===== src/rtl/mem_arbiter_pkg.sv =====
// Shared IDs and command fields for the icache/dcache memory-port arbiter.
// Pure declarations: no latency or backpressure of its own.
package mem_arbiter_pkg;

    localparam logic REQ_ICACHE = 1'b0;
    localparam logic REQ_DCACHE = 1'b1;

    localparam int unsigned MEM_DW = 32;

    typedef logic req_id_t;

    typedef struct packed {
        logic              ren;
        logic              wen;
        logic [MEM_DW-1:0] wdata;
    } mem_cmd_t;

endpackage


===== src/rtl/arb_owner_fifo.sv =====
// 1-bit owner-ID sync FIFO recording which cache issued each outstanding read.
// Head visible combinationally (0 latency); push while full is dropped unless a pop shares the cycle.
module arb_owner_fifo
    import mem_arbiter_pkg::*;
#(
    parameter int unsigned DEPTH = 4
) (
    input  logic    i_clk,
    input  logic    i_rst_n,
    input  logic    i_push,
    input  req_id_t i_push_dat,
    input  logic    i_pop,
    output req_id_t o_head_dat,
    output logic    o_full,
    output logic    o_empty
);

    localparam int unsigned PW = $clog2(DEPTH);
    localparam logic [PW-1:0] PTR_ONE  = PW'(1);
    localparam logic [PW:0]   CNT_ONE  = (PW+1)'(1);
    localparam logic [PW:0]   CNT_FULL = (PW+1)'(DEPTH);

    logic [DEPTH-1:0] mem_q,    mem_d;
    logic [PW-1:0]    wr_ptr_q, wr_ptr_d;
    logic [PW-1:0]    rd_ptr_q, rd_ptr_d;
    logic [PW:0]      count_q,  count_d;
    logic             push_ok;
    logic             pop_ok;

    assign o_full     = (count_q == CNT_FULL);
    assign o_empty    = (count_q == '0);
    assign o_head_dat = mem_q[rd_ptr_q];

    // A pop in the same cycle frees the slot the push lands in.
    assign push_ok = i_push & (~o_full | i_pop);
    assign pop_ok  = i_pop & ~o_empty;

    always_comb begin
        mem_d    = mem_q;
        wr_ptr_d = wr_ptr_q;
        rd_ptr_d = rd_ptr_q;
        count_d  = count_q;
        if (push_ok) begin
            mem_d[wr_ptr_q] = i_push_dat;
            wr_ptr_d        = wr_ptr_q + PTR_ONE;
        end
        if (pop_ok) begin
            rd_ptr_d = rd_ptr_q + PTR_ONE;
        end
        case ({push_ok, pop_ok})
            2'b10:   count_d = count_q + CNT_ONE;
            2'b01:   count_d = count_q - CNT_ONE;
            default: count_d = count_q;
        endcase
    end

    always_ff @(posedge i_clk) begin
        if (!i_rst_n) begin
            mem_q    <= '0;
            wr_ptr_q <= '0;
            rd_ptr_q <= '0;
            count_q  <= '0;
        end else begin
            mem_q    <= mem_d;
            wr_ptr_q <= wr_ptr_d;
            rd_ptr_q <= rd_ptr_d;
            count_q  <= count_d;
        end
    end

endmodule


===== src/rtl/mem_arbiter.sv =====
// Round-robin share of one memory port between icache (0) and dcache (1); 0-cycle request path.
// Backpressure: ready only with grant; reads held off while MAX_OUTST reads are outstanding.
module mem_arbiter
    import mem_arbiter_pkg::*;
#(
    parameter int unsigned MAX_OUTST = 4,
    parameter int unsigned AW        = 32
) (
    input  logic              i_clk,
    input  logic              i_rst_n,
    input  logic              i_r0_ren,
    input  logic              i_r0_wen,
    input  logic [AW-1:0]     i_r0_addr,
    input  logic [MEM_DW-1:0] i_r0_wdata,
    output logic              o_r0_ready,
    output logic              o_r0_valid,
    input  logic              i_r1_ren,
    input  logic              i_r1_wen,
    input  logic [AW-1:0]     i_r1_addr,
    input  logic [MEM_DW-1:0] i_r1_wdata,
    output logic              o_r1_ready,
    output logic              o_r1_valid,
    output logic [MEM_DW-1:0] o_rdata,
    input  logic              i_mem_ready,
    output logic [AW-1:0]     o_mem_addr,
    output logic              o_mem_ren,
    output logic              o_mem_wen,
    output logic [MEM_DW-1:0] o_mem_wdata,
    input  logic [MEM_DW-1:0] i_mem_rdata,
    input  logic              i_mem_valid,
    output logic              o_err
);

    req_id_t  last_q, last_d;
    logic     err_q,  err_d;

    logic     fifo_full;
    logic     fifo_empty;
    req_id_t  fifo_head;
    logic     fifo_push;
    req_id_t  fifo_push_dat;
    logic     fifo_pop;

    logic     elig0, elig1;
    logic     gnt0,  gnt1;
    mem_cmd_t r0_cmd, r1_cmd, gnt_cmd;

    // Full blocks reads even when a response pops this cycle, keeping the count bounded.
    always_comb begin
        elig0 = i_r0_wen | (i_r0_ren & ~fifo_full);
        elig1 = i_r1_wen | (i_r1_ren & ~fifo_full);
        gnt0  = 1'b0;
        gnt1  = 1'b0;
        if (i_mem_ready) begin
            if (elig0 && elig1) begin
                if (last_q == REQ_DCACHE) begin
                    gnt0 = 1'b1;
                end else begin
                    gnt1 = 1'b1;
                end
            end else begin
                gnt0 = elig0;
                gnt1 = elig1;
            end
        end
    end

    assign o_r0_ready = gnt0;
    assign o_r1_ready = gnt1;

    always_comb begin
        r0_cmd       = '{ren: i_r0_ren, wen: i_r0_wen, wdata: i_r0_wdata};
        r1_cmd       = '{ren: i_r1_ren, wen: i_r1_wen, wdata: i_r1_wdata};
        gnt_cmd      = '0;
        o_mem_addr   = '0;
        if (gnt0) begin
            gnt_cmd    = r0_cmd;
            o_mem_addr = i_r0_addr;
        end else if (gnt1) begin
            gnt_cmd    = r1_cmd;
            o_mem_addr = i_r1_addr;
        end
        o_mem_ren   = gnt_cmd.ren;
        o_mem_wen   = gnt_cmd.wen;
        o_mem_wdata = gnt_cmd.wdata;
    end

    always_comb begin
        fifo_push     = (gnt0 & i_r0_ren) | (gnt1 & i_r1_ren);
        fifo_push_dat = gnt1 ? REQ_DCACHE : REQ_ICACHE;
        fifo_pop      = i_mem_valid & ~fifo_empty;
        last_d        = last_q;
        if (gnt0) begin
            last_d = REQ_ICACHE;
        end else if (gnt1) begin
            last_d = REQ_DCACHE;
        end
        err_d = err_q | (i_mem_valid & fifo_empty);
    end

    assign o_r0_valid = fifo_pop & (fifo_head == REQ_ICACHE);
    assign o_r1_valid = fifo_pop & (fifo_head == REQ_DCACHE);
    assign o_rdata    = i_mem_rdata;
    assign o_err      = err_q;

    arb_owner_fifo #(
        .DEPTH (MAX_OUTST)
    ) u_owner_fifo (
        .i_clk      (i_clk),
        .i_rst_n    (i_rst_n),
        .i_push     (fifo_push),
        .i_push_dat (fifo_push_dat),
        .i_pop      (fifo_pop),
        .o_head_dat (fifo_head),
        .o_full     (fifo_full),
        .o_empty    (fifo_empty)
    );

    always_ff @(posedge i_clk) begin
        if (!i_rst_n) begin
            last_q <= REQ_ICACHE;
            err_q  <= 1'b0;
        end else begin
            last_q <= last_d;
            err_q  <= err_d;
        end
    end

endmodule


===== config.mk =====
export PLATFORM = ihp-sg13g2
export DESIGN_NAME = mem_arbiter
export DESIGN_NICKNAME = d
export VERILOG_FILES = /design/src/rtl/mem_arbiter_pkg.sv /design/src/rtl/arb_owner_fifo.sv /design/src/rtl/mem_arbiter.sv
export SDC_FILE = /design/constraint.sdc
export NUM_CORES = 1
export LEC_CHECK = 0
export ABC_AREA = 0
export BUFFER_PORTS_ARGS = -buffer_cell sg13g2_buf_1
export CORE_ASPECT_RATIO = 0.6
export CORE_UTILIZATION = 30
export DETAILED_ROUTE_END_ITERATION = 10
export PLACE_DENSITY = 0.81
export SLEW_MARGIN = 10
export SYNTH_ARGS = -nofsm -noshare
export SYNTH_HDL_FRONTEND = slang
export SYNTH_SLANG_ARGS = --single-unit
export TNS_END_PERCENT = 1

===== constraint.sdc =====
create_clock -name i_clk -period 2.45 [get_ports i_clk]
set_input_delay 0.3675 -clock i_clk [delete_from_list [all_inputs] [get_ports i_clk]]
set_output_delay 0.3675 -clock i_clk [all_outputs]
set_load 0.05 [all_outputs]

===== ihp-sg13g2_excerpts/config.mk =====
# Excerpt of ihp-sg13g2/config.mk
# A value set with ?= is a default, which the design's own settings replace.
export DONT_USE_CELLS += \
sg13g2_lgcp_1 \
sg13g2_sighold \
sg13g2_slgcp_1 \
sg13g2_dfrbp_2
export IO_PLACER_V ?= Metal2
export IO_PLACER_H ?= Metal3
export CORE_MARGIN ?= 17.5
export PLACE_DENSITY ?= 0.65
export MIN_ROUTING_LAYER    ?= Metal2
export MAX_ROUTING_LAYER    ?= Metal5

===== ihp-sg13g2_excerpts/tech.lef =====
# Excerpt of ihp-sg13g2/lef/sg13g2_tech.lef
LAYER Metal2
  TYPE ROUTING ;
  DIRECTION VERTICAL ;
  PITCH 0.48 ;
  WIDTH 0.20 ;
END Metal2
LAYER Metal3
  TYPE ROUTING ;
  DIRECTION HORIZONTAL ;
  PITCH 0.42 ;
  WIDTH 0.20 ;
END Metal3
LAYER Metal4
  TYPE ROUTING ;
  DIRECTION VERTICAL ;
  PITCH 0.48 ;
  WIDTH 0.20 ;
END Metal4
LAYER Metal5
  TYPE ROUTING ;
  DIRECTION HORIZONTAL ;
  PITCH 0.42 ;
  WIDTH 0.20 ;
END Metal5
# Excerpt of ihp-sg13g2/lef/sg13g2_stdcell.lef
SITE CoreSite
  CLASS CORE ;
  SIZE 0.48 BY 3.78 ;
END CoreSite

===== ihp-sg13g2_excerpts/setRC.tcl =====
# Excerpt of ihp-sg13g2/setRC.tcl
# kohm/um and pF/um, for estimates until the routed wires are extracted.
set_layer_rc -layer Metal2 -resistance 2.53519E-03 -capacitance 1.69121E-04
set_layer_rc -layer Metal3 -resistance 1.54329E-03 -capacitance 1.82832E-04
set_layer_rc -layer Metal4 -resistance 6.31424E-04 -capacitance 1.66454E-04
set_layer_rc -layer Metal5 -resistance 6.84051E-04 -capacitance 8.57431E-05
set_wire_rc -signal -resistance 2.07259E-03 -capacitance 1.73072E-04
set_wire_rc -clock -resistance 2.48603E-03 -capacitance 1.44812E-04

===== ihp-sg13g2_excerpts/cells.lib =====
/* Parts of the Liberty data used for synthesis and timing (excerpt, values as in the source).
   Cells: for some kinds of gate, the type with the most total area after synthesis (run 1). Some
   cells of the worst setup path after synthesis (run 1) are included. Some of that path's arcs have
   their delay table, with only the index points near the path's slews and loads. Where several
   tables fit an arc's edges, the slowest sets its delay; tables that set no delay on this path are
   left out. Further tables are examples, with their first few index points only. Other cells,
   attributes and tables are omitted. */
/* ihp-sg13g2/lib/sg13g2_stdcell_typ_1p20V_25C.lib */
library (sg13g2_stdcell_typ_1p20V_25C) {
  delay_model : table_lookup;
  capacitive_load_unit (1,pf);
  leakage_power_unit : "1pW";
  time_unit : "1ns";
  voltage_unit : "1V";
  nom_temperature : 25;
  nom_voltage : 1.2;
  operating_conditions (sg13g2_stdcell_typ_1p20V_25C) {
    process : 1;
    temperature : 25;
    voltage : 1.2;
  }
  power_lut_template (POWER_7x7ds1) {
    variable_1 : input_transition_time;
    variable_2 : total_output_net_capacitance;
  }
  lu_table_template (TIMING_DELAY_7x7ds1) {
    variable_1 : input_net_transition;
    variable_2 : total_output_net_capacitance;
  }
  cell (sg13g2_a21o_1) {
    area : 12.7008;
    cell_leakage_power : 158.296;
    pin (X) {
      direction : "output";
      function : "((A1*A2)+B1)";
      timing () {
        related_pin : "B1";
        timing_sense : positive_unate;
        timing_type : combinational;
        when : "(A1 * !A2)";
        cell_rise (TIMING_DELAY_7x7ds1) {
          index_1 ("0.0186, 0.0966");
          index_2 ("0.039, 0.0648, 0.108");
          values ( \
            "0.162454, 0.234033, 0.353477", \
            "0.198204, 0.269648, 0.389098" \
          );
        }
      }
      internal_power () {
        related_pin : "B1";
        rise_power (POWER_7x7ds1) {
          index_1 ("0.0186, 0.0966, 0.174");
          index_2 ("0.001, 0.0234");
          values ( \
            "0.0061412, 0.0065501", \
            "0.00579136, 0.00613839", \
            "0.00579832, 0.00602943" \
          );
        }
      }
    }
    pin (A1) {
      direction : "input";
      capacitance : 0.00271758;
      rise_capacitance : 0.00270998;
      fall_capacitance : 0.00272519;
    }
    pin (A2) {
      direction : "input";
      capacitance : 0.00280734;
      rise_capacitance : 0.00285139;
      fall_capacitance : 0.00276328;
    }
    pin (B1) {
      direction : "input";
      capacitance : 0.00263163;
      rise_capacitance : 0.00269596;
      fall_capacitance : 0.00256731;
    }
  }
  cell (sg13g2_a221oi_1) {
    area : 14.5152;
    pin (Y) {
      direction : "output";
      function : "!((A1*A2)+(B1*B2)+C1)";
      timing () {
        related_pin : "B1";
        timing_sense : negative_unate;
        timing_type : combinational;
        when : "(A1 * !A2 * B2 * !C1)";
        cell_rise (TIMING_DELAY_7x7ds1) {
          index_1 ("0.0186, 0.0966");
          index_2 ("0.001, 0.0234");
          values ( \
            "0.0954356, 0.296232", \
            "0.122105, 0.32595" \
          );
        }
      }
    }
    pin (A1) {
      direction : "input";
      capacitance : 0.00296655;
      rise_capacitance : 0.00294125;
      fall_capacitance : 0.00299185;
    }
    pin (A2) {
      direction : "input";
      capacitance : 0.00300247;
      rise_capacitance : 0.00305076;
      fall_capacitance : 0.00295419;
    }
    pin (B1) {
      direction : "input";
      capacitance : 0.00292453;
      rise_capacitance : 0.00291621;
      fall_capacitance : 0.00293285;
    }
    pin (B2) {
      direction : "input";
      capacitance : 0.00302059;
      rise_capacitance : 0.00308525;
      fall_capacitance : 0.00295594;
    }
    pin (C1) {
      direction : "input";
      capacitance : 0.0028559;
      rise_capacitance : 0.00293337;
      fall_capacitance : 0.00277843;
    }
  }
  cell (sg13g2_and2_1) {
    area : 9.072;
    cell_leakage_power : 137.61;
    pin (X) {
      direction : "output";
      function : "(A*B)";
      timing () {
        related_pin : "B";
        timing_sense : positive_unate;
        timing_type : combinational;
        cell_rise (TIMING_DELAY_7x7ds1) {
          index_1 ("0.0186, 0.0966, 0.174, 0.3294");
          index_2 ("0.001, 0.0234");
          values ( \
            "0.0708644, 0.139707", \
            "0.101782, 0.171414", \
            "0.12286, 0.19369", \
            "0.153264, 0.226618" \
          );
        }
      }
      internal_power () {
        related_pin : "B";
        rise_power (POWER_7x7ds1) {
          index_1 ("0.0186, 0.0966, 0.174");
          index_2 ("0.001, 0.0234, 0.039");
          values ( \
            "0.00794628, 0.00835555, 0.00835794", \
            "0.00769558, 0.00806195, 0.00815991", \
            "0.00764991, 0.00795531, 0.00799066" \
          );
        }
      }
    }
    pin (A) {
      direction : "input";
      capacitance : 0.00254256;
      rise_capacitance : 0.00254437;
      fall_capacitance : 0.00254074;
    }
    pin (B) {
      direction : "input";
      capacitance : 0.00253612;
      rise_capacitance : 0.0025895;
      fall_capacitance : 0.00248274;
    }
  }
  cell (sg13g2_buf_1) {
    area : 7.2576;
    pin (X) {
      direction : "output";
      function : "A";
      timing () {
        related_pin : "A";
        timing_sense : positive_unate;
        timing_type : combinational;
        cell_rise (TIMING_DELAY_7x7ds1) {
          index_1 ("0.0186, 0.0966, 0.174");
          index_2 ("0.001, 0.0234, 0.039, 0.0648, 0.108, 0.18");
          values ( \
            "0.0497009, 0.115315, 0.158891, 0.230819, 0.350969, 0.551218", \
            "0.0829743, 0.149228, 0.192875, 0.26469, 0.385024, 0.585176", \
            "0.103788, 0.170779, 0.214343, 0.286279, 0.406452, 0.606907" \
          );
        }
      }
    }
    pin (A) {
      direction : "input";
      capacitance : 0.00226339;
      rise_capacitance : 0.00229273;
      fall_capacitance : 0.00223405;
    }
  }
  cell (sg13g2_dfrbpq_1) {
    area : 48.9888;
    cell_leakage_power : 510.516;
    pin (Q) {
      direction : "output";
      function : "IQ";
    }
    pin (CLK) {
      direction : "input";
      capacitance : 0.00276968;
      rise_capacitance : 0.00296935;
      fall_capacitance : 0.00253673;
    }
    pin (D) {
      direction : "input";
      capacitance : 0.00141962;
      rise_capacitance : 0.00140953;
      fall_capacitance : 0.00142972;
    }
    pin (RESET_B) {
      direction : "input";
      capacitance : 0.00508666;
      rise_capacitance : 0.00509659;
      fall_capacitance : 0.00507838;
    }
    ff (IQ,IQN) {
      clear : "RESET_B'";
      clocked_on : "CLK";
      next_state : "D";
    }
  }
  cell (sg13g2_o21ai_1) {
    area : 9.072;
    pin (Y) {
      direction : "output";
      function : "!((A1+A2)*B1)";
      timing () {
        related_pin : "B1";
        timing_sense : negative_unate;
        timing_type : combinational;
        when : "(!A1 * A2)";
        cell_fall (TIMING_DELAY_7x7ds1) {
          index_1 ("0.0186, 0.0966");
          index_2 ("0.001, 0.0234, 0.039");
          values ( \
            "0.0305325, 0.125421, 0.189685", \
            "0.0513187, 0.164905, 0.230136" \
          );
        }
      }
    }
    pin (A1) {
      direction : "input";
      capacitance : 0.00337155;
      rise_capacitance : 0.00346418;
      fall_capacitance : 0.00327892;
    }
    pin (A2) {
      direction : "input";
      capacitance : 0.0033406;
      rise_capacitance : 0.00352754;
      fall_capacitance : 0.00315366;
    }
    pin (B1) {
      direction : "input";
      capacitance : 0.00320963;
      rise_capacitance : 0.00329962;
      fall_capacitance : 0.00311964;
    }
  }
}

Cells and area after synthesis (run 1), for the excerpt's cell types
{"cell": "a21o_1", "n": 67, "area_um2": 851.0}
{"cell": "and2_1", "n": 79, "area_um2": 716.7}
{"cell": "dfrbpq_1", "n": 13, "area_um2": 636.9}
{"cell": "buf_1", "n": 40, "area_um2": 290.3}
{"cell": "o21ai_1", "n": 9, "area_um2": 81.6}
{"cell": "a221oi_1", "n": 3, "area_um2": 43.5}
{"cell": "types not in the excerpt (25)", "n": 82, "area_um2": 849.1}
{"cell": "total", "n": 293, "area_um2": 3469.1}

Slew, load and delay along the worst setup path after synthesis (run 1)
No wires, ideal clock.
{"block": "synth_path_start", "path_type": "in2out", "port_arrival_ns": 0.3675}
{"cell": "and2_1", "pins": "B->X", "edges": "rise->rise", "input_slew_ns": 0.0000, "fanout": 1, "output_load_pF": 0.0033, "arc_delay_ns": 0.0705}
{"cell": "o21ai_1", "pins": "B1->Y", "edges": "rise->fall", "input_slew_ns": 0.0272, "fanout": 1, "output_load_pF": 0.0029, "arc_delay_ns": 0.0412}
{"cell": "a221oi_1", "pins": "B1->Y", "edges": "fall->rise", "input_slew_ns": 0.0445, "fanout": 1, "output_load_pF": 0.0023, "arc_delay_ns": 0.1160}
{"cell": "buf_1", "pins": "A->X", "edges": "rise->rise", "input_slew_ns": 0.0990, "fanout": 4, "output_load_pF": 0.0095, "arc_delay_ns": 0.1089}
{"cell": "buf_1", "pins": "A->X", "edges": "rise->rise", "input_slew_ns": 0.0510, "fanout": 10, "output_load_pF": 0.0737, "arc_delay_ns": 0.2697}
{"cell": "and2_1", "pins": "B->X", "edges": "rise->rise", "input_slew_ns": 0.3068, "fanout": 1, "output_load_pF": 0.0027, "arc_delay_ns": 0.1544}
{"cell": "a21o_1", "pins": "B1->X", "edges": "rise->rise", "input_slew_ns": 0.0331, "fanout": 1, "output_load_pF": 0.0500, "arc_delay_ns": 0.1996}
{"block": "synth_path_end", "t_arrival_ns": 1.3277, "required_time_ns": 2.0825, "setup_slack_ns": 0.7548}

==> summary.md, run 1 <==
| Metric | Value |
|---|---|
| Status | `completed` |
| Hold Fails Final Rpt | `0` |
| CTS Hold Bufs | `0` |
| Post-CTS resize count | `0` |
| WS Path Type | `register to output pin` |
| Largest net degree at the start of global routing | `9` |
| Final ANT Viol Nets | `0` |
| Filler Cells Inserted | `724` |
| Crit path time final | `2160 ps` |
| Avg Cell Area, Syn | `11.8 µm²` |
| Leak | `399 nW` |
| Clk pin slew, worst setup/hold paths | `50 ps` |
| Final setup fails | `0` |
| CP cell instances | `or2_1 -> o21ai_1 -> a221oi_1 -> buf_2 -> buf_1 -> buf_1 -> and2_1 -> a21o_1 -> buf_1` |
| Hold Crit Start | `o_err$_SDFF_PN0_` |
| F_max | `463 MHz` |
| Worst r2r dst | `u_owner_fifo.mem_q[1]$_SDFFE_PN0P_` |
| Hold endpoint | `o_err$_SDFF_PN0_` |
| Pint | `0.000511 W` |
| Clock Sinks | `13` |
| Clock Latency Late Sink | `180 ps` |
| Die Y | `118 µm` |
| CTS buffer count | `3` |
| Synth unique cells | `31` |
| GRT Overall Usage | `7.88%` |
| Cell Area, Synth | `3470 µm²` |
| Bufs on Longest Clock Path | `2` |
| TritonRoute pass-1 iters | `4` |
| Flop pwr share | `34.1%` |
| Tot Pwr | `0.000902 W` |
| Final Max Slew Viols | `0` |
| Flop-to-flop setup slack | `1050 ps` |
| RR Startpoint | `u_owner_fifo.count_q[0]$_SDFFE_PN0P_` |
| Overflow after GRT | `0` |
| Root Buffer | `buf_4` |
| Gate Count Post-Synth | `293` |
| Combinational Power Share | `55.5%` |
| Pwr/cell area | `186 nW/µm²` |
| Routed via count | `2,474` |
| Slew @ Worst Pin | `460 ps` |
| DP Wirelength | `11,600 µm` |
| Postcts setup bufs | `0` |
| Element type at the critical path end | `output pin` |
| Vias per cell | `5.05` |
| RSZ-0062 raised after global routing | `no` |
| Metal4 usage | `0.474%` |
| Post-DR wirelength/cell | `25.8 µm` |
| Power share of the clock group | `10.4%` |
| DRC viols | `0` |
| Synth Warn # | `1` |
| Area delta synth->final | `39.6%` |
| Placer Congestion | `0.643` |
| Slowest CP cell | `dfrbpq_1` |
| Fraction of layout cells with a size suffix above 1 | `1.43%` |
| Vias in the first global route | `2,630` |
| Initial antenna violation count | `0` |
| Ant diodes | `0` |
| Global routing usage on Metal3 | `12.2%` |
| Port Buf Inserts | `206` |
| CTS tree | `built` |
| Switching power | `0.000391 W` |
| Metal2 usage | `19.9%` |
| Yosys reg bits | `13` |
| Worst IR Drop VDD | `2.85 mV` |
| Overall die width | `174 µm` |
| Max-Cap Viols | `0` |
| CP required | `2080 ps` |
| IO Count | `271` |
| Iter 0 DRT Violations | `101` |
| CP most frequent cell | `buf_1` |
| Final wirelength | `12,600 µm` |
| Total die area | `20,600 µm²` |
| Row Count | `21` |
| Setup crit start kind | `register` |
| CP peak stage delay | `270 ps` |
| Initial Util | `31.6%` |
| Max FO, Critical Path | `8` |
| WP data arrival | `1790 ps` |
| Cells on Worst Hold Path | `2` |
| Max-fanout violation count | `0` |
| Register Area | `637 µm²` |
| First-pass GRT wire length | `18,600 µm` |
| Final nets | `659` |
| GR peak layer | `Metal2` |
| Hold WC Path Type | `register to register` |
| H-tree depth | `1` |
| Sequential-to-total area share from yosys stat | `18.4%` |
| Clk_skew | `0.706 ps` |
| Area of the multi-input gates | `2320 µm²` |
| Tapcells | `0` |
| Switching Share | `43.3%` |
| Crit share post-route | `88.1%` |
| Core Region | `11,000 µm²` |
| Setup TNS | `0 ps` |
| Worst Reg2Reg Path Length in Cells | `5` |
| Rel. slew slack | `81.7%` |
metal layers:
layer / routed length [µm] / up-vias
Metal2: 6980 / 1096
Metal3: 5440 / 43
Metal1: - / 1335
Metal5: 0 / -
Metal4: 216 / 0
worst max-delay path: cells and delay by family (launching register included):
| family | cells | cell delay (ps) |
|---|---|---|
| AOI/OAI and AO/OA | 3 | 320 |
| buffers and inverters | 4 | 720 |
| and+or+nand+nor | 2 | 300 |
| DFF | 1 | 270 |
through the flow:
stage	worst slack (ps)	util [%]	instance area [µm²]	hold WS, ps	cells
global route	104	44.1	4840	365	490
finish	292	44.1	4840	329	490
floorplan	755	-	3560	306	305
detailed placement	306	43.7	4800	314	486
global placement	433	43.7	4800	317	486
CTS	258	44.1	4840	331	490
cells in the mapped netlist (all sizes together):
| library cell | count | share of area [%] |
|---|---|---|
| a21o | 68 | 25 |
| mux4 | 1 | 1.1 |
| and4 | 1 | 0.42 |
| dfrbpq | 13 | 18 |
| a21oi | 8 | 2.1 |
| buf | 50 | 13 |
| nor3 | 3 | 0.78 |
| o21ai | 9 | 2.4 |
| nor2b | 2 | 0.52 |
| nand3 | 7 | 1.8 |
| nand2 | 5 | 1.0 |
| a221oi | 3 | 1.3 |
| and3 | 1 | 0.37 |
| nor2 | 10 | 2.2 |
| or2 | 3 | 0.84 |
| nand3b | 1 | 0.37 |
| xnor2 | 5 | 2.1 |
| or3 | 1 | 0.37 |
| nor4 | 1 | 0.31 |
| nand2b | 3 | 0.78 |
| mux2 | 4 | 2.1 |
| tiehi | 1 | 0.21 |
| a22oi | 1 | 0.31 |
| and2 | 79 | 21 |
| inv | 13 | 2.0 |
worst max path at each step:
stage / from / to / slack (ps) / cells after the start
floorplan: i_mem_ready / o_mem_addr[19] / 750 / 7
global route: u_owner_fifo.count_q[0]$_SDFFE_PN0P_ / o_mem_addr[8] / 100 / 9
CTS: u_owner_fifo.count_q[0]$_SDFFE_PN0P_ / o_mem_addr[8] / 260 / 9
global placement: i_r1_ren / o_mem_wdata[24] / 430 / 10
detailed placement: i_r1_ren / o_mem_addr[8] / 310 / 10
finish: u_owner_fifo.count_q[0]$_SDFFE_PN0P_ / o_mem_addr[8] / 290 / 9
power by group through the flow:
stage          Combinational (W)   Clock, W  Sequential (W)
4_1_cts                 0.000504  0.0000965        0.000307
6_report                0.000501  0.0000938        0.000308
3_5_place_dp            0.000502          0        0.000311
2_1_floorplan           0.000414          0        0.000312
5_1_grt                 0.000538   0.000106        0.000308
3_3_place_gp            0.000493          0        0.000311
sequential cells by signal, indices dropped and copies added, names as in the netlist:
register,flops
u_owner_fifo.rd_ptr_q,2
u_owner_fifo.count_q,3
u_owner_fifo.mem_q,4
last_q,1
o_err,1
u_owner_fifo.wr_ptr_q,2
placed cells by master, fill, tap and decap left out, types with 2 or more instances in the layout:
cell	n
or2_1	2
nand2b_1	3
buf_4	3
a221oi_1	3
a21o_1	67
xnor2_1	5
dfrbpq_1	13
a21oi_1	8
nand3_1	7
nor3_1	3
and2_1	79
inv_1	14
tiehi	13
nor2_1	9
o21ai_1	9
nand2_1	5
mux2_1	4
buf_1	230
nor2b_1	2
cells by family (layout without fill, tap and decap cells):
logic type	count (synthesis)	count (layout)	share of synthesized area [%]
flops	13	13	18.4
other cells	1	13	0.209
compound gates	89	89	31.0
buf+inv	63	248	14.7
simple gates	117	117	30.5
mux	5	5	3.19
xor+xnor	5	5	2.09
layout make-up:
type                    count  area share [%]
multi-input cells         216            47.8
repair buffers            231            34.6
flip-flops and latches     13            13.1
tie cells                  13            1.95
inverters                  13            1.46
clock buffers               3           0.899
clock inverters             1           0.112
Power figures use the tool's default switching activity.
==> run 2: changes to the inputs <==
==> constraint.sdc (replaced) <==
create_clock -name i_clk -period 2.2 [get_ports i_clk]
set_input_delay 0.33 -clock i_clk [delete_from_list [all_inputs] [get_ports i_clk]]
set_output_delay 0.33 -clock i_clk [all_outputs]
set_load 0.05 [all_outputs]
==> run 2 against run 1 <==
Register-to-register slack worse by 210 ps. Largest cell class unchanged. Sequential power rose by 11%. Non-clock buffer count increased by 3. Flip-flop and latch count stayed put.
==> summary.md, run 2 (synthesized netlist as in run 1, its figures left out) <==
| Metric | Value |
|---|---|
| Worst r2r dst | `u_owner_fifo.mem_q[1]$_SDFFE_PN0P_` |
| GRT Overall Usage | `7.90% (+0.024 points)` |
| Metal4 usage | `0.407% (-0.068 points)` |
| Clk pin slew, worst setup/hold paths | `50 ps (about the same)` |
| Final ANT Viol Nets | `0 (unchanged)` |
| Global routing usage on Metal3 | `12.4% (+0.18 points)` |
| Max-Cap Viols | `0 (unchanged)` |
| Max FO, Critical Path | `8 (unchanged)` |
| Crit path time final | `2010 ps` |
| RSZ-0062 raised after global routing | `no` |
| WP data arrival | `1680 ps (-110 ps)` |
| Setup TNS | `0 ps (unchanged)` |
| Core Region | `11,000 µm² (unchanged)` |
| Commonest non-fill, non-tap cells in the layout | `buf_1 (193), and2_1 (78), a21o_1 (67)` |
| Die Y | `118 µm (unchanged)` |
| Ant diodes | `0 (unchanged)` |
| Metal2 usage | `19.9% (-0.068 points)` |
| Clock Sinks | `13 (unchanged)` |
| Overall die width | `174 µm (unchanged)` |
| Final setup fails | `0 (unchanged)` |
| Tapcells | `0 (unchanged)` |
| Hold Crit Start | `u_owner_fifo.rd_ptr_q[1]$_SDFFE_PN0P_` |
| F_max | `497 MHz` |
| Clk_skew | `6.03 ps (+5.33 ps)` |
| Crit share post-route | `91.5%` |
| GR peak layer | `Metal2` |
| IO Count | `271 (unchanged)` |
| Total die area | `20,600 µm² (unchanged)` |
| Flop-to-flop setup slack | `840 ps (-210 ps)` |
| Pwr/cell area | `207 nW/µm² (+11%)` |
| Hold endpoint | `u_owner_fifo.rd_ptr_q[1]$_SDFFE_PN0P_` |
| Port Buf Inserts | `206 (unchanged)` |
| Vias per cell | `5.04 (-0.21%)` |
| Largest net degree at the start of global routing | `9 (unchanged)` |
| RR Startpoint | `u_owner_fifo.count_q[0]$_SDFFE_PN0P_` |
| Post-DR wirelength/cell | `25.8 µm (about the same)` |
| Rel. slew slack | `83.5% (+1.9 points)` |
| TritonRoute pass-1 iters | `4 (unchanged)` |
| Clock Latency Late Sink | `180 ps (about the same)` |
| Iter 0 DRT Violations | `138 (+37%)` |
| Element type at the critical path end | `output pin` |
| Slew @ Worst Pin | `413 ps (-47.3 ps)` |
| CP required | `1870 ps (-210 ps)` |
| First-pass GRT wire length | `18,600 µm (-0.27%)` |
| DRC viols | `0 (unchanged)` |
| Leak | `385 nW (-3.6%)` |
| Vias in the first global route | `2,577 (-2.0%)` |
| Initial antenna violation count | `0 (unchanged)` |
| Area delta synth->final | `57.5%` |
| Worst Reg2Reg Path Length in Cells | `5 (unchanged)` |
| DP Wirelength | `11,800 µm (+1.6%)` |
| Top flop regs | `u_owner_fifo.mem_q: 4 flops, u_owner_fifo.count_q: 3 flops` |
| Final Max Slew Viols | `0 (unchanged)` |
| Placer Congestion | `0.660 (+2.6%)` |
| Commonest non-fill, non-tap cell in the layout | `buf_1` |
| Final wirelength | `12,700 µm (+0.69%)` |
| CTS tree | `built` |
| Fraction of layout cells with a size suffix above 1 | `9.74% (+8.3 points)` |
| Final core occ | `49.8% (+5.6 points)` |
| Reg with most FFs | `u_owner_fifo.mem_q` |
| Status | `completed` |
| Max FFs per register | `4 (unchanged)` |
| Max-fanout violation count | `0 (unchanged)` |
| Root Buffer | `buf_4` |
| CTS buffer count | `3 (unchanged)` |
| Initial Util | `31.6% (unchanged)` |
| Hold Fails Final Rpt | `0 (unchanged)` |
| Routed via count | `2,484 (+0.40%)` |
| Bufs on Longest Clock Path | `2 (unchanged)` |
| Overflow after GRT | `0 (unchanged)` |
| Row Count | `21 (unchanged)` |
| Hold WC Path Type | `register to register` |
| Setup crit start kind | `register` |
| H-tree depth | `1 (unchanged)` |
| Worst IR Drop VDD | `2.21 mV (-22%)` |
| Cells on Worst Hold Path | `2 (unchanged)` |
| WS Path Type | `register to output pin` |
| Final nets | `662 (+0.46%)` |
## run 2: worst max path at each step
stage,start,end,slack [ps],depth (start not counted)
2_1_floorplan,i_mem_ready,o_mem_addr[19],580,7
3_3_place_gp,i_r1_ren,o_mem_addr[6],210,10
4_1_cts,u_owner_fifo.count_q[0]$_SDFFE_PN0P_,o_mem_addr[6],70,9
5_1_grt,u_owner_fifo.count_q[0]$_SDFFE_PN0P_,o_mem_addr[6],9,10
3_5_place_dp,i_r1_ren,o_mem_addr[6],150,10
6_report,u_owner_fifo.count_q[0]$_SDFFE_PN0P_,o_mem_addr[6],190,10
## run 2: per-stage QoR
step	cell area (µm²)	setup slack (ps)	hold slack [ps]	total power [W]	cells
after floorplan	3560	580	306	0.000808	305
after CTS	5450	74.3	342	0.00113	492
after global placement	5400	207	319	0.00102	488
after detailed placement	5400	151	328	0.00103	488
final	5460	187	347	0.00113	493
after global routing	5460	8.99	369	0.00119	493
## run 2: layout make-up
class,instances,area [µm²]
Clock buffer,3,43.5
Clock inverter,1,5.44
Fill cell,661,5510
Inverter,13,70.8
Multi-Input combinational cell,216,2320
Sequential cell,13,637
Tie cell,13,94.3
Timing Repair Buffer,234,2300
## run 2: power by group
part | switching, W | internal, W
Combinational | 0.000392 | 0.000291
Clock | 0.0000519 | 0.0000517
Sequential | 0.00000868 | 0.000334
## run 2: per-layer routing
layer   wire length (µm)  vias up  part of all wire (%)
Metal5                 0        -                     0
Metal4               278        0                   2.2
Metal3              5460       67                    43
Metal2              6980     1076                    55
Metal1                 -     1341                     -
## run 2: timing repair
action,4_1_cts,5_1_grt
setup buffers,0,1
hold buffers,0,0
setup endpoints to repair,0,3
resized for setup,0,4
## run 2: worst max-delay path: stages (launching register included)
cell and delay [ps]:
dfrbpq_1 270, or2_1 170, o21ai_1 80, a221oi_1 150
buf_2 120, buf_8 80, buf_1 140, buf_1 150
and2_1 110, a21o_1 80, buf_2 150
==> run 3: changes to the inputs <==
--- a/config.mk
+++ b/config.mk
@@ -10,9 +10,10 @@
 export CORE_ASPECT_RATIO = 0.6
 export CORE_UTILIZATION = 30
 export DETAILED_ROUTE_END_ITERATION = 10
-export PLACE_DENSITY = 0.81
+export PLACE_DENSITY = 0.77
 export SLEW_MARGIN = 10
 export SYNTH_ARGS = -nofsm -noshare
 export SYNTH_HDL_FRONTEND = slang
+export SYNTH_HIERARCHICAL = 1
 export SYNTH_SLANG_ARGS = --single-unit
 export TNS_END_PERCENT = 1
==> run 3 against run 2 <==
First-iteration DRC count grew 38%. Fmax fell by 1.2%. Non-clock buffer count increased by 39. Total power shrank 8.1%. Synthesized cell count is 24% higher. Count of clock-buffer cells in the layout is the same. Die area rose by 10%. Critical path depth fell by 1. Via count is 37% higher. Final area up 3.1%. Sequential share of layout area down 0.35 points. Largest power group unchanged.
==> summary.md, run 3 <==
| Metric | Value |
|---|---|
| Final setup fails | `0 (unchanged)` |
| Worst hold slack | `281 ps (-66.9 ps)` |
| Worst IR Drop VDD | `3.28 mV (+48%)` |
| Area of the multi-input gates | `2580 µm² (+11%)` |
| Placed cell count | `574 (+18%)` |
| Top flop regs | `u_owner_fifo/mem_q: 4 flops, u_owner_fifo/count_q: 3 flops` |
| Initial Util | `30.8% (-0.84 points)` |
| Setup TNS | `0 ps (unchanged)` |
| Clock Latency Late Sink | `130 ps (-50 ps)` |
| Vias in the first global route | `3,214 (+25%)` |
| Leak | `478 nW (+24%)` |
| Slew @ Worst Pin | `240 ps (-172 ps)` |
| First-pass GRT wire length | `22,000 µm (+19%)` |
| TritonRoute pass-1 iters | `5 (+1)` |
| Clk pin slew, worst setup/hold paths | `30 ps (-20 ps)` |
| CP required | `1870 ps (about the same)` |
| Die Y | `124 µm (+4.8%)` |
| Port Buf Inserts | `206 (unchanged)` |
| Max FFs per register | `4 (unchanged)` |
| Bufs on Longest Clock Path | `2 (unchanged)` |
| DRC viols | `0 (unchanged)` |
| Post-DR wirelength/cell | `26.0 µm (+0.66%)` |
| Tapcells | `0 (unchanged)` |
| Post-synth top area share | `17.9% (-6.6 points)` |
| WS Path Type | `register to output pin` |
| Reg with most FFs | `u_owner_fifo/mem_q` |
| Max-Cap Viols | `0 (unchanged)` |
| Fraction of layout cells with a size suffix above 1 | `5.34% (-4.4 points)` |
| Row Count | `23 (+9.5%)` |
| Sequential-to-total area share from yosys stat | `16.1% (-2.3 points)` |
| Clk_skew | `1.61 ps (-4.43 ps)` |
| DP Wirelength | `13,300 µm (+13%)` |
| CP peak stage delay | `260 ps (about the same)` |
| Hold Crit Start | `o_err$_SDFF_PN0_` |
| Iter 0 DRT Violations | `190 (+38%)` |
| CTS tree | `built` |
| Rel. slew slack | `90.4% (+6.9 points)` |
| Gate Count Post-Synth | `363 (+24%)` |
| Final nets | `749 (+13%)` |
| CP most frequent cell | `buf_1` |
| Final wirelength | `15,100 µm (+18%)` |
| Most common library cells after synthesis | `o21ai_1 (74), nand2_1 (72), nand4_1 (65)` |
| Synth Warn # | `4 (+3)` |
| WP data arrival | `1710 ps (+30 ps)` |
| Crit path time final | `2040 ps (+25.1 ps)` |
| Placer Congestion | `0.603 (-8.6%)` |
| Finished Layout Cells | `580 (+18%)` |
| Top post-synthesis cells by area | `nand4_1 (18%), o21ai_1 (17%), dfrbpq_1 (16%)` |
| Cell Area, Synth | `3960 µm² (+14%)` |
| Hold WC Path Type | `register to register` |
| Pwr/cell area | `185 nW/µm² (-11%)` |
| Status | `completed` |
| IO Count | `271 (unchanged)` |
| Overall die width | `183 µm (+5.4%)` |
| Initial antenna violation count | `0 (unchanged)` |
| Final core occ | `43.8% (-6.0 points)` |
| Commonest non-fill, non-tap cells in the layout | `buf_1 (252), o21ai_1 (74), nand2_1 (72)` |
| Synth Flop Type | `dfrbpq_1` |
| Setup crit start kind | `register` |
| Area delta synth->final | `42.3%` |
| Final ANT Viol Nets | `0 (unchanged)` |
| Largest net degree at the start of global routing | `9 (unchanged)` |
| Ant diodes | `0 (unchanged)` |
| Critical path launch point | `u_owner_fifo/count_q[2]$_SDFFE_PN0P_` |
| Routed via count | `3,411 (+37%)` |
| Vias per cell | `5.88 (+17%)` |
| Fin area | `5630 µm² (+3.1%)` |
| Clock Sinks | `13 (unchanged)` |
| Commonest non-fill, non-tap cell in the layout | `buf_1` |
| Total die area | `22,700 µm² (+10%)` |
| Count leader, synth | `o21ai_1` |
| Element type at the critical path end | `output pin` |
| RR Startpoint | `u_owner_fifo/count_q[2]$_SDFFE_PN0P_` |
| Yosys reg bits | `13 (unchanged)` |
| Filler Cells Inserted | `833 (+26%)` |
| F_max | `491 MHz (-1.2%)` |
| Final Max Slew Viols | `0 (unchanged)` |
| GRT Overall Usage | `8.26% (+0.36 points)` |
| Post-DP Area | `5530 µm² (+2.5%)` |
| Crit share post-route | `92.6% (+1.1 points)` |
| Avg Cell Area, Syn | `10.9 µm² (-8.0%)` |
| Register Area | `637 µm² (unchanged)` |
| H-tree depth | `1 (unchanged)` |
| Overflow after GRT | `0 (unchanged)` |
| CTS buffer count | `3 (unchanged)` |
| Hold Fails Final Rpt | `0 (unchanged)` |
| Synth unique cells | `29 (-6.5%)` |
| Cell accounting for the most synthesized area | `nand4_1` |
| Max FO, Critical Path | `8 (unchanged)` |
| CP cell instances | `nand2b_1 -> nor2_1 -> nor2b_1 -> nor2_1 -> nand2b_2 -> buf_1 -> buf_1 -> o21ai_1 -> buf_1` |
| Core Region | `12,900 µm² (+17%)` |
| Max-fanout violation count | `0 (unchanged)` |
| Root Buffer | `buf_8` |
| Slowest CP cell | `dfrbpq_1` |
run 3: kinds of logic (layout without fill, tap and decap cells):
family                 Yosys count  in the layout  share of synthesized area (%)
flip-flops                      13             13                           16.1
other                            2             13                          0.367
multiplexers                     4              4                           2.34
XOR/XNOR                         5              5                           1.83
AND/OR/NAND/NOR                180            180                           41.8
AO/OA/AOI/OAI                   83             83                           19.2
buffers and inverters           76            282                           18.4
run 3: layout make-up:
type                            instances  share of cell area (%)
Clock buffer                            3                    1.26
Inverter                                5                   0.483
Sequential cell                        13                    11.3
Timing Repair Buffer                  273                    39.3
Multi-Input combinational cell        272                    45.9
Tie cell                               13                    1.68
Clock inverter                          1                  0.0967
run 3: worst max-delay path: cells and delay by family (launching register included):
kind                   cells  cell delay (ps)
AO/OA/AOI/OAI              1              110
buffers and inverters      3              610
flip-flops                 1              260
AND/OR/NAND/NOR            5              590
run 3: timing repair:
| item | in CTS | in global routing |
|---|---|---|
| setup buffers | 0 | 2 |
| resized for setup | 0 | 1 |
| endpoints found under the setup margin | 0 | 35 |
| hold buffers | 0 | 0 |
run 3: where the power goes:
part	switching (W)	internal, W
combinational	0.000364	0.000174
clock	0.0000629	0.000102
sequential	0.00000563	0.000330
run 3: routing by layer:
metal   share of wire, %  vias to the layer above  track usage (%)  wire, µm
Metal3                47                      154             13.1      7060
Metal2                49                     1574             20.7      7360
Metal1                 -                     1683                -         -
Metal4               4.2                        0            0.119       640
Metal5                 0                        -                0         0
run 3: worst paths after layout:
kind                                        endpoint  slack [ps]  cells past startpoint
setup reg to reg  u_owner_fifo/mem_q[1]$_SDFFE_PN0P_         300                     13
hold / removal                      o_err$_SDFF_PN0_         280                      2
hold reg to reg                     o_err$_SDFF_PN0_         280                      2
setup / recovery                      o_mem_addr[19]         160                      9
run 3: stage by stage:
stage                     power, W  setup WS, ps
after floorplan           0.000756           149
after global placement    0.000859           329
after detailed placement  0.000869           235
after CTS                  0.00104          82.3
after global routing       0.00108         -1.43
final                      0.00104           162
